<file path="src/rtl/dllp_pkg.sv">
// -----------------------------------------------------------------------------
// dllp_pkg
// Shared definitions for DLLP framing on the receive path. The TX generator
// reuses the same items.
//   - DLLP byte-count constants
//   - receive FSM state encoding
//   - DLLP type codes carried in byte0
//   - CRC-16 byte-fold and final-field functions (poly 0x100B, seed 0xFFFF)
// -----------------------------------------------------------------------------
package dllp_pkg;

    localparam int DLLP_PAYLOAD_BYTES = 4;
    localparam int DLLP_CRC_BYTES     = 2;

    localparam logic [15:0] DLLP_CRC_POLY = 16'h100B;
    localparam logic [15:0] DLLP_CRC_SEED = 16'hFFFF;

    localparam logic [7:0] DLLP_TYPE_NOP = 8'h31;
    localparam logic [7:0] DLLP_TYPE_ACK = 8'h00;
    localparam logic [7:0] DLLP_TYPE_NAK = 8'h10;

    typedef enum logic [1:0] {
        ST_IDLE    = 2'd0,
        ST_PAYLOAD = 2'd1,
        ST_CRC0    = 2'd2,
        ST_CRC1    = 2'd3
    } dllp_state_e;

    // Fold one byte into the running CRC. The byte goes in bit0 first.
    function automatic logic [15:0] dllp_crc16_byte(input logic [15:0] crc_in,
                                                    input logic [7:0]  data);
        logic [15:0] c;
        logic        fb;
        c = crc_in;
        for (int i = 0; i < 8; i++) begin
            fb = c[15] ^ data[i];
            c  = {c[14:0], 1'b0} ^ (fb ? DLLP_CRC_POLY : 16'h0000);
        end
        return c;
    endfunction

    // Turn the CRC register into the field carried on the wire: the register
    // is complemented and each byte is bit-reversed. The high byte goes first.
    function automatic logic [15:0] dllp_crc16_final(input logic [15:0] crc);
        logic [15:0] inv;
        logic [15:0] fld;
        inv = ~crc;
        for (int i = 0; i < 8; i++) begin
            fld[8 + i] = inv[15 - i];
            fld[i]     = inv[7 - i];
        end
        return fld;
    endfunction

endpackage

</file>
<file path="src/rtl/dllp_crc16.sv">
// -----------------------------------------------------------------------------
// dllp_crc16
// Byte-serial DLLP CRC-16 register. Shared by the RX assembler and the TX
// generator.
// Ports:
//   clk     clock
//   rst     synchronous active-high reset; the register loads the seed
//   i_load  reload the seed (wins over i_adv)
//   i_adv   fold i_data into the register
//   i_data  byte to fold in
//   o_exp   expected 16-bit CRC field, in wire order, for the bytes folded so far
// -----------------------------------------------------------------------------
module dllp_crc16
    import dllp_pkg::*;
(
    input  logic        clk,
    input  logic        rst,
    input  logic        i_load,
    input  logic        i_adv,
    input  logic [7:0]  i_data,
    output logic [15:0] o_exp
);

    logic [15:0] r_crc;

    // CRC register: seed on reset or load, fold on advance, otherwise hold.
    always_ff @(posedge clk) begin
        if (rst) begin
            r_crc <= DLLP_CRC_SEED;
        end else if (i_load) begin
            r_crc <= DLLP_CRC_SEED;
        end else if (i_adv) begin
            r_crc <= dllp_crc16_byte(r_crc, i_data);
        end else begin
            r_crc <= r_crc;
        end
    end

    assign o_exp = dllp_crc16_final(r_crc);

endmodule

</file>
<file path="src/rtl/dllp_rx_assembler.sv">
// -----------------------------------------------------------------------------
// dllp_rx_assembler
// Receive-side DLLP framing. It collects 4 payload bytes and 2 CRC bytes after
// each SDP token, checks the CRC, and presents good DLLPs as a 32-bit word with
// byte0 in [7:0].
// Ports:
//   clk, rst       clock and synchronous active-high reset
//   rx_valid       a beat is present; when low, all state holds
//   rx_sdp         this beat is an SDP token (rx_data is ignored)
//   rx_data        DLLP byte
//   dllp_valid     1-cycle pulse: a good DLLP is on dllp_data
//   dllp_data      {byte3,byte2,byte1,byte0}; changes only on dllp_valid
//   dllp_crc_err   1-cycle pulse: a complete DLLP failed the CRC check
//   dllp_frag_err  1-cycle pulse: a DLLP was cut short by a new SDP
//   good_cnt       saturating count of dllp_valid pulses
//   bad_cnt        saturating count of crc_err and frag_err pulses
// -----------------------------------------------------------------------------
module dllp_rx_assembler
    import dllp_pkg::*;
#(
    parameter int CNT_W     = 16,
    parameter bit CHECK_CRC = 1'b1
) (
    input  logic             clk,
    input  logic             rst,
    input  logic             rx_valid,
    input  logic             rx_sdp,
    input  logic [7:0]       rx_data,
    output logic             dllp_valid,
    output logic [31:0]      dllp_data,
    output logic             dllp_crc_err,
    output logic             dllp_frag_err,
    output logic [CNT_W-1:0] good_cnt,
    output logic [CNT_W-1:0] bad_cnt
);

    localparam int               IDX_W    = $clog2(DLLP_PAYLOAD_BYTES);
    localparam logic [IDX_W-1:0] IDX_LAST = IDX_W'(DLLP_PAYLOAD_BYTES - 1);
    localparam logic [CNT_W-1:0] CNT_ONE  = CNT_W'(1);

    dllp_state_e      r_state;
    dllp_state_e      w_state_nxt;
    logic [IDX_W-1:0] r_idx;
    logic [31:0]      r_buf;
    logic [7:0]       r_crc_hi;
    logic [31:0]      r_dllp_data;
    logic             r_valid;
    logic             r_crc_err;
    logic             r_frag_err;
    logic [CNT_W-1:0] r_good_cnt;
    logic [CNT_W-1:0] r_bad_cnt;

    logic             w_crc_load;
    logic             w_crc_adv;
    logic             w_good_evt;
    logic             w_crc_evt;
    logic             w_frag_evt;
    logic [15:0]      w_exp;

    dllp_crc16 u_crc (
        .clk    (clk),
        .rst    (rst),
        .i_load (w_crc_load),
        .i_adv  (w_crc_adv),
        .i_data (rx_data),
        .o_exp  (w_exp)
    );

    // FSM state register.
    always_ff @(posedge clk) begin
        if (rst) begin
            r_state <= ST_IDLE;
        end else begin
            r_state <= w_state_nxt;
        end
    end

    // Next state and per-beat events. An SDP beat always wins over the byte
    // the current state expects, including the CRC1 byte.
    always_comb begin
        w_state_nxt = r_state;
        w_crc_load  = 1'b0;
        w_crc_adv   = 1'b0;
        w_good_evt  = 1'b0;
        w_crc_evt   = 1'b0;
        w_frag_evt  = 1'b0;
        if (rx_valid) begin
            if (rx_sdp) begin
                w_crc_load  = 1'b1;
                w_state_nxt = ST_PAYLOAD;
                w_frag_evt  = (r_state != ST_IDLE);
            end else begin
                case (r_state)
                    ST_IDLE: begin
                        w_state_nxt = ST_IDLE;
                    end
                    ST_PAYLOAD: begin
                        w_crc_adv = 1'b1;
                        if (r_idx == IDX_LAST) begin
                            w_state_nxt = ST_CRC0;
                        end else begin
                            w_state_nxt = ST_PAYLOAD;
                        end
                    end
                    ST_CRC0: begin
                        w_state_nxt = ST_CRC1;
                    end
                    ST_CRC1: begin
                        w_state_nxt = ST_IDLE;
                        if (!CHECK_CRC || ({r_crc_hi, rx_data} == w_exp)) begin
                            w_good_evt = 1'b1;
                        end else begin
                            w_crc_evt = 1'b1;
                        end
                    end
                    default: begin
                        w_state_nxt = ST_IDLE;
                    end
                endcase
            end
        end else begin
            w_state_nxt = r_state;
        end
    end

    // Datapath: payload staging, captured CRC high byte, published word.
    always_ff @(posedge clk) begin
        if (rst) begin
            r_idx       <= '0;
            r_buf       <= 32'h0000_0000;
            r_crc_hi    <= 8'h00;
            r_dllp_data <= 32'h0000_0000;
        end else begin
            if (rx_valid && rx_sdp) begin
                r_idx <= '0;
            end else if (w_crc_adv) begin
                r_buf[{r_idx, 3'b000} +: 8] <= rx_data;
                r_idx                       <= r_idx + 1'b1;
            end else if (rx_valid && (r_state == ST_CRC0)) begin
                r_crc_hi <= rx_data;
            end
            // r_buf is complete by the CRC1 beat; publish only a good DLLP.
            if (w_good_evt) begin
                r_dllp_data <= r_buf;
            end
        end
    end

    // Output pulses and saturating statistics counters.
    always_ff @(posedge clk) begin
        if (rst) begin
            r_valid    <= 1'b0;
            r_crc_err  <= 1'b0;
            r_frag_err <= 1'b0;
            r_good_cnt <= '0;
            r_bad_cnt  <= '0;
        end else begin
            r_valid    <= w_good_evt;
            r_crc_err  <= w_crc_evt;
            r_frag_err <= w_frag_evt;
            if (w_good_evt && (r_good_cnt != '1)) begin
                r_good_cnt <= r_good_cnt + CNT_ONE;
            end
            if ((w_crc_evt || w_frag_evt) && (r_bad_cnt != '1)) begin
                r_bad_cnt <= r_bad_cnt + CNT_ONE;
            end
        end
    end

    assign dllp_valid    = r_valid;
    assign dllp_data     = r_dllp_data;
    assign dllp_crc_err  = r_crc_err;
    assign dllp_frag_err = r_frag_err;
    assign good_cnt      = r_good_cnt;
    assign bad_cnt       = r_bad_cnt;

endmodule

</file>
<file path="config.mk">
export PLATFORM = asap7
export DESIGN_NAME = dllp_rx_assembler
export DESIGN_NICKNAME = d
export VERILOG_FILES = /design/src/rtl/dllp_pkg.sv /design/src/rtl/dllp_crc16.sv /design/src/rtl/dllp_rx_assembler.sv
export SDC_FILE = /design/constraint.sdc
export NUM_CORES = 1
export LEC_CHECK = 0
export ABC_AREA = 0
export BUFFER_PORTS_ARGS = -buffer_cell BUFx2_ASAP7_75t_R
export CORE_MARGIN = 2
export CORE_UTILIZATION = 45
export CORNER = BC
export DETAILED_ROUTE_END_ITERATION = 12
export PLACE_DENSITY = 0.72
export SYNTH_ARGS = -nofsm -noshare
export SYNTH_HDL_FRONTEND = slang
export SYNTH_SLANG_ARGS = --single-unit
</file>
<file path="constraint.sdc">
# times in ps, capacitances in fF
create_clock -name clk -period 360 [get_ports clk]
set_clock_uncertainty 10 [all_clocks]
set_input_delay 108 -clock clk [delete_from_list [all_inputs] [get_ports clk]]
set_output_delay 108 -clock clk [all_outputs]
set_load 0.5 [all_outputs]
</file>
==> flow_summary.json, run 1 <==
{
  "drt_iter0_markers": 163,
  "worst_r2r_endpoint": "good_cnt[4]",
  "clkTransAtPathRegs_ps": 11,
  "worstSetupStartpointType": "input pin",
  "fp.dieW_um": 17.8,
  "synth_xor_area_frac": 0.117,
  "cts_inserted_buffers": 17,
  "tightestPinTransition_ps": 110,
  "drive_gt1_frac": 0.431,
  "clockBufferDepth": 2,
  "start_util": 0.462,
  "worstPathArrival_ps": 319,
  "core_area_um2": 185,
  "synth-seq-area-share": 0.433,
  "rr_startpoint": "u_crc.r_crc[15]",
  "grt_max_degree": 44,
  "postCtsSetupBuffers": 0,
  "synthCells": 632,
  "finalMaxSlewViolations": 0,
  "dr.pass1.iters": 4,
  "antenna_cells": 0,
  "rsz0062_at_grt": "no",
  "cp_top_family": "simple AND/OR/NAND/NOR gates",
  "crit_end": "good_cnt[4]",
  "die_y_um": 17.8,
  "synth_top_area_share": 0.433,
  "max_cap_viol_count": 0,
  "grt_pass1_wl_um": 2600,
  "worstPathMaxFanout": 13,
  "hold_buffers": 0,
  "die_area_um2": 317,
  "area_delta_synth_final_pct": 15.4,
  "htreeDepth": 4,
  "syn_avg_cell_area_um2": 0.135,
  "fin_hold_ws_ps": 36.8,
  "clock_latency_ps": 62,
  "critPathBufInv": 1,
  "routed_wl_um": 1600,
  "async_flop_share": 0,
  "io_pins": 79,
  "final_cells": 817,
  "finalSetupTns_ps": 0,
  "yosysUniqueCellTypes": 26,
  "r2r_cells": 7,
  "antenna_left": 0,
  "fillCellCount": 924,
  "placed_cells": 785,
  "vias": 5520,
  "setup_viol": 0,
  "ys.warnings.count": 1,
  "grt_usage": 0.0621,
  "dp_hpwl_um": 1170,
  "synth_compound_gate_area_share": 0.157,
  "cts_tree": "built",
  "leakage_nw": 69.4,
  "synth_adder_area_share": 0,
  "yosysMostFrequentCell": "DFFHQNx1",
  "cp_slowest_cell": "OR5x1",
  "cts_resized": 0,
  "status": "finished, final reports clean",
  "min_period_over_period": 0.779,
  "pwr_density_cell_nw_per_um2": 13200,
  "synthFlopType": "DFFHQNx1",
  "rows": 50,
  "period_needed_ps": 280,
  "grt_pass1_vias": 5287,
  "drcViolationCount": 0,
  "worstSetupStartpoint": "rx_data[2]",
  "synth_comb_area_leader": "simple AND/OR/NAND/NOR gates",
  "avgRoutedWirePerCell_um": 1.96,
  "port_buffers": 78,
  "final_hold_viol_count": 0,
  "ir_worst_vdd_mv": 4.15,
  "synth-simple-area-share": 0.222,
  "fmax_mhz": 3570,
  "reg2reg_slack_ps": 97,
  "netlist_top_cells_area": "DFFHQNx1, OA211x2, NAND2x1, XNOR2x2, INVx1",
  "gr-total-overflow": 0,
  "crit_path_cell_trace": "BUFx2, XOR2x2, OR4x1, OR2x2, OR3x2, OR5x1, OAI21x1, AND3x2",
  "drt-vias-per-instance": 6.76,
  "synthesis.nets": 644,
  "critPathKind": "in -> reg",
  "critPathMaxStageDelay_ps": 46,
  "max_slew_margin": 0.655,
  "synthesis.area_um2": 85.6,
  "setup.worst_path.end_class": "flip-flop",
  "cp.required_ps": 399,
  "yosysTopAreaCell": "DFFHQNx1",
  "synth_seq_cells": 127,
  "cts_root_buf": "BUFx4",
  "cts.sinks": 127,
  "routabilityCongestion": 0.571,
  "synth_commonest_cells": "DFFHQNx1, NAND2x1, OA211x2",
  "critical_path_depth": 8,
  "hold_class": "reg -> reg",
  "nets": 716
}
-- layout by cell type, fill, tap and decap left out --
cell type / instances
AOI21x1: 4
BUFx24: 3
NOR3x1: 3
BUFx10: 16
BUFx3: 11
AND2x2: 19
DFFHQNx1: 127
OA21x2: 9
AND5x1: 1
OAI21x1: 6
INVx5: 1
BUFx6f: 1
OR3x2: 2
XNOR2x2: 40
OA211x2: 79
INVx3: 2
OR3x1: 10
AO21x1: 24
XOR2x2: 17
AND3x1: 14
INVx1: 76
NOR2x1: 8
BUFx2: 78
XNOR2x1: 5
OR5x1: 3
AND3x2: 2
BUFx4: 1
BUFx12: 2
BUFx4f: 7
OR4x1: 18
OR2x2: 17
NAND2x1: 104
NOR3x2: 1
INVx2: 1
AND4x1: 5
-- registers in the layout, indices dropped and copies added (netlist names) --
| signal | cells |
|---|---|
| dllp_crc_err | 1 |
| r_state | 2 |
| good_cnt | 16 |
| dllp_valid | 1 |
| r_crc_hi | 8 |
| r_buf | 32 |
| bad_cnt | 16 |
| r_idx | 2 |
| u_crc.r_crc | 16 |
| dllp_data | 32 |
| dllp_frag_err | 1 |
-- where the power goes --
group	internal, mW	switching (mW)
logic	0.0440	0.0348
registers	0.538	0.00352
clock network	0.461	0.224
total	1.04	0.263
-- per-layer routing --
metal / vias up / GRT usage / wire length, um
M1: 2220 / - / -
M2: 2960 / 0.130 / 611
M3: 261 / 0.129 / 815
M4: 79 / 0.0206 / 104
M5: 0 / 0.0227 / 73
M6: 0 / 0 / 0
M7: - / 0 / 0
-- worst min path at each step --
| stage | start | end | slack [ps] | depth (start not counted) |
|---|---|---|---|---|
| 2_1_floorplan | good_cnt[15] | good_cnt[15] | 35 | 1 |
| 3_3_place_gp | good_cnt[15] | good_cnt[15] | 36 | 1 |
| 3_5_place_dp | good_cnt[15] | good_cnt[15] | 36 | 1 |
| 4_1_cts | good_cnt[15] | good_cnt[15] | 37 | 1 |
| 5_1_grt | good_cnt[15] | good_cnt[15] | 38 | 1 |
| 6_report | good_cnt[15] | good_cnt[15] | 37 | 1 |
-- layout make-up --
cell class                 count  area (um2)  share of cell area
clock buffer                  29        5.96              0.0604
clock inverter                 3       0.248             0.00251
inverter                      77        3.38              0.0342
multi-input combinational    391        42.5               0.430
sequential                   127        37.0               0.375
tap                          100        2.92              0.0295
timing repair buffer          90        6.79              0.0688
-- cells by family after synthesis --
| group | after synthesis |
|---|---|
| buf+inv | 114 |
| simple gates | 207 |
| compound gates | 122 |
| xor+xnor | 62 |
| flops | 127 |
-- metrics by stage --
step | instance area (um2) | power, mW | worst slack, ps | utilization
2_1_floorplan | 85.6 | 0.624 | 47.2 | -
5_1_grt | 98.8 | 1.33 | 77.9 | 0.534
3_3_place_gp | 92.6 | 0.636 | 18.7 | 0.500
3_5_place_dp | 92.6 | 0.637 | 16.6 | 0.500
6_report | 98.8 | 1.31 | 79.7 | 0.534
4_1_cts | 98.8 | 1.31 | 81.8 | 0.534
-- worst register-to-register path, stage by stage (launching register included) --
cell and delay, ps:
DFFHQNx1 46, XNOR2x2 29, OR4x1 29, OR2x2 21, OR3x2 36, OR5x1 50
OAI21x1 12, AND3x2 21
Power figures use the tool's default switching activity.
==> run 2, diff against run 1 <==
--- a/config.mk
+++ b/config.mk
@@ -11,7 +11,7 @@
 export CORE_UTILIZATION = 45
 export CORNER = BC
 export DETAILED_ROUTE_END_ITERATION = 12
-export PLACE_DENSITY = 0.72
+export PLACE_DENSITY = 0.74
 export SYNTH_ARGS = -nofsm -noshare
 export SYNTH_HDL_FRONTEND = slang
 export SYNTH_SLANG_ARGS = --single-unit
==> constraint.sdc (replaced) <==
# times in ps, capacitances in fF
create_clock -name clk -period 240 [get_ports clk]
set_clock_uncertainty 10 [all_clocks]
set_input_delay 72 -clock clk [delete_from_list [all_inputs] [get_ports clk]]
set_output_delay 72 -clock clk [all_outputs]
set_load 0.5 [all_outputs]
==> run 2 against run 1 <==
Sequential power increased by 50%; the flow now finishes with violations (setup timing); register-to-register slack got worse by 100 ps; critical endpoint is now good_cnt[10]; largest cell class unchanged; critical path depth decreased by 1.
==> flow_summary.json, run 2 (synthesis results as in run 1) <==
{
  "crit_path_cell_trace": "XNOR2x2, OR4x1, OR2x2, OR3x2, OR4x1, XNOR2x2, AND2x2",
  "critPathMaxStageDelay_ps": 42,
  "finalWorstSetupSlack_ps": -5.68,
  "fmax_mhz": 4070,
  "finalPower_mw": 2.05,
  "placed_cells": 859,
  "cts.sinks": 127,
  "avgRoutedWirePerCell_um": 1.91,
  "cp_slowest_cell": "DFFHQNx1",
  "max_cap_viol_count": 0,
  "pwr_density_cell_nw_per_um2": 19100,
  "clockBufferDepth": 2,
  "grt_max_degree": 35,
  "rsz0062_at_grt": "yes",
  "worstPathMaxFanout": 5,
  "cp_top_family": "simple AND/OR/NAND/NOR gates",
  "setup.worst_path.end_class": "flip-flop",
  "gr-total-overflow": 0,
  "final_cell_mix": "DFFHQNx1, NAND2x1, BUFx3",
  "clock_latency_ps": 62,
  "min_period_over_period": 1.02,
  "clkTransAtPathRegs_ps": 12,
  "leakage_nw": 81.1,
  "port_buffers": 78,
  "routed_wl_um": 1710,
  "cts_root_buf": "BUFx4",
  "core_area_um2": 185,
  "htreeDepth": 4,
  "antenna_cells": 0,
  "worstSetupStartpointType": "flip-flop",
  "rows": 50,
  "violations": "setup timing",
  "grt_pass1_wl_um": 2750,
  "fin_hold_ws_ps": 17.8,
  "worstPathArrival_ps": 288,
  "cts_inserted_buffers": 17,
  "finalSetupTns_ps": -15.2,
  "ir_worst_vdd_mv": 7.22,
  "final_cells": 898,
  "grt_usage": 0.0662,
  "grt_pass1_vias": 5565,
  "cts_tree": "built",
  "dr.pass1.iters": 4,
  "mostFrequentLayoutCell": "DFFHQNx1",
  "cp.required_ps": 282,
  "tightestPinTransition_ps": 96.4,
  "drive_gt1_frac": 0.491,
  "die_y_um": 17.8,
  "finalMaxSlewViolations": 0,
  "hold_class": "in -> reg",
  "pre_cts_ws_ps": -49.7,
  "antenna_left": 0,
  "setup_viol": 5,
  "critPathKind": "reg -> reg",
  "routabilityCongestion": 0.575,
  "status": "finished with violations",
  "start_util": 0.462,
  "critPathBufInv": 0,
  "area_delta_synth_final_pct": 25.9,
  "io_pins": 79,
  "drt-vias-per-instance": 6.60,
  "dp_hpwl_um": 1240,
  "hold_buffers": 0,
  "die_area_um2": 317,
  "period_needed_ps": 246,
  "final_hold_viol_count": 0,
  "nets": 797,
  "fp.dieW_um": 17.8,
  "drcViolationCount": 0,
  "drt_iter0_markers": 136,
  "vias": 5930,
  "max_slew_margin": 0.699
}
## run 2: stage by stage
step                area (um2)   util
floorplan                 85.9      -
global placement          99.6  0.538
detailed placement        99.6  0.538
CTS                        107  0.579
global route               108  0.582
finish                     108  0.582
## run 2: repair_timing
item	CTS	global route
resized for setup	1	3
gates cloned	1	0
endpoints found under the setup margin	9	19
setup buffers	3	3
pin swaps	11	15
## run 2: worst paths after layout
| check | depth (start not counted) | slack [ps] | from | end |
|---|---|---|---|---|
| worst max-delay path | 7 | -6 | u_crc.r_crc[12] | good_cnt[10] |
| worst min-delay path | 2 | 18 | rst | good_cnt[15] |
| worst max register to register | 7 | -6 | u_crc.r_crc[12] | good_cnt[10] |
| worst min register to register | 1 | 37 | good_cnt[15] | good_cnt[15] |
## run 2: worst reg2reg max path, stage by stage (launching register included)
cell      delay [ps]
DFFHQNx1          42
XNOR2x2           28
OR4x1             25
OR2x2             21
OR3x2             32
OR4x1             39
XNOR2x2           24
AND2x2            15
## run 2: final cells by class
class                           count  area [um2]
Clock inverter                      7        1.43
Tap cell                          100        2.92
Sequential cell                   127        37.0
Fill cell                         901        77.4
Timing Repair Buffer              170        14.4
Multi-Input combinational cell    392        42.7
Inverter                           77        3.38
Clock buffer                       25        5.86
## run 2: layer usage
layer / global-route usage / vias up / wire length (um)
M1: - / 2385 / -
M7: 0 / - / 0
M2: 0.137 / 3185 / 634
M6: 0 / 0 / 0
M3: 0.141 / 279 / 892
M5: 0.0225 / 0 / 72
M4: 0.0205 / 81 / 115
## run 2: where the power goes
group	switching, mW	internal [mW]	total (mW)
clock	0.383	0.721	1.10
sequential	0.00379	0.806	0.810
combinational	0.0588	0.0807	0.140
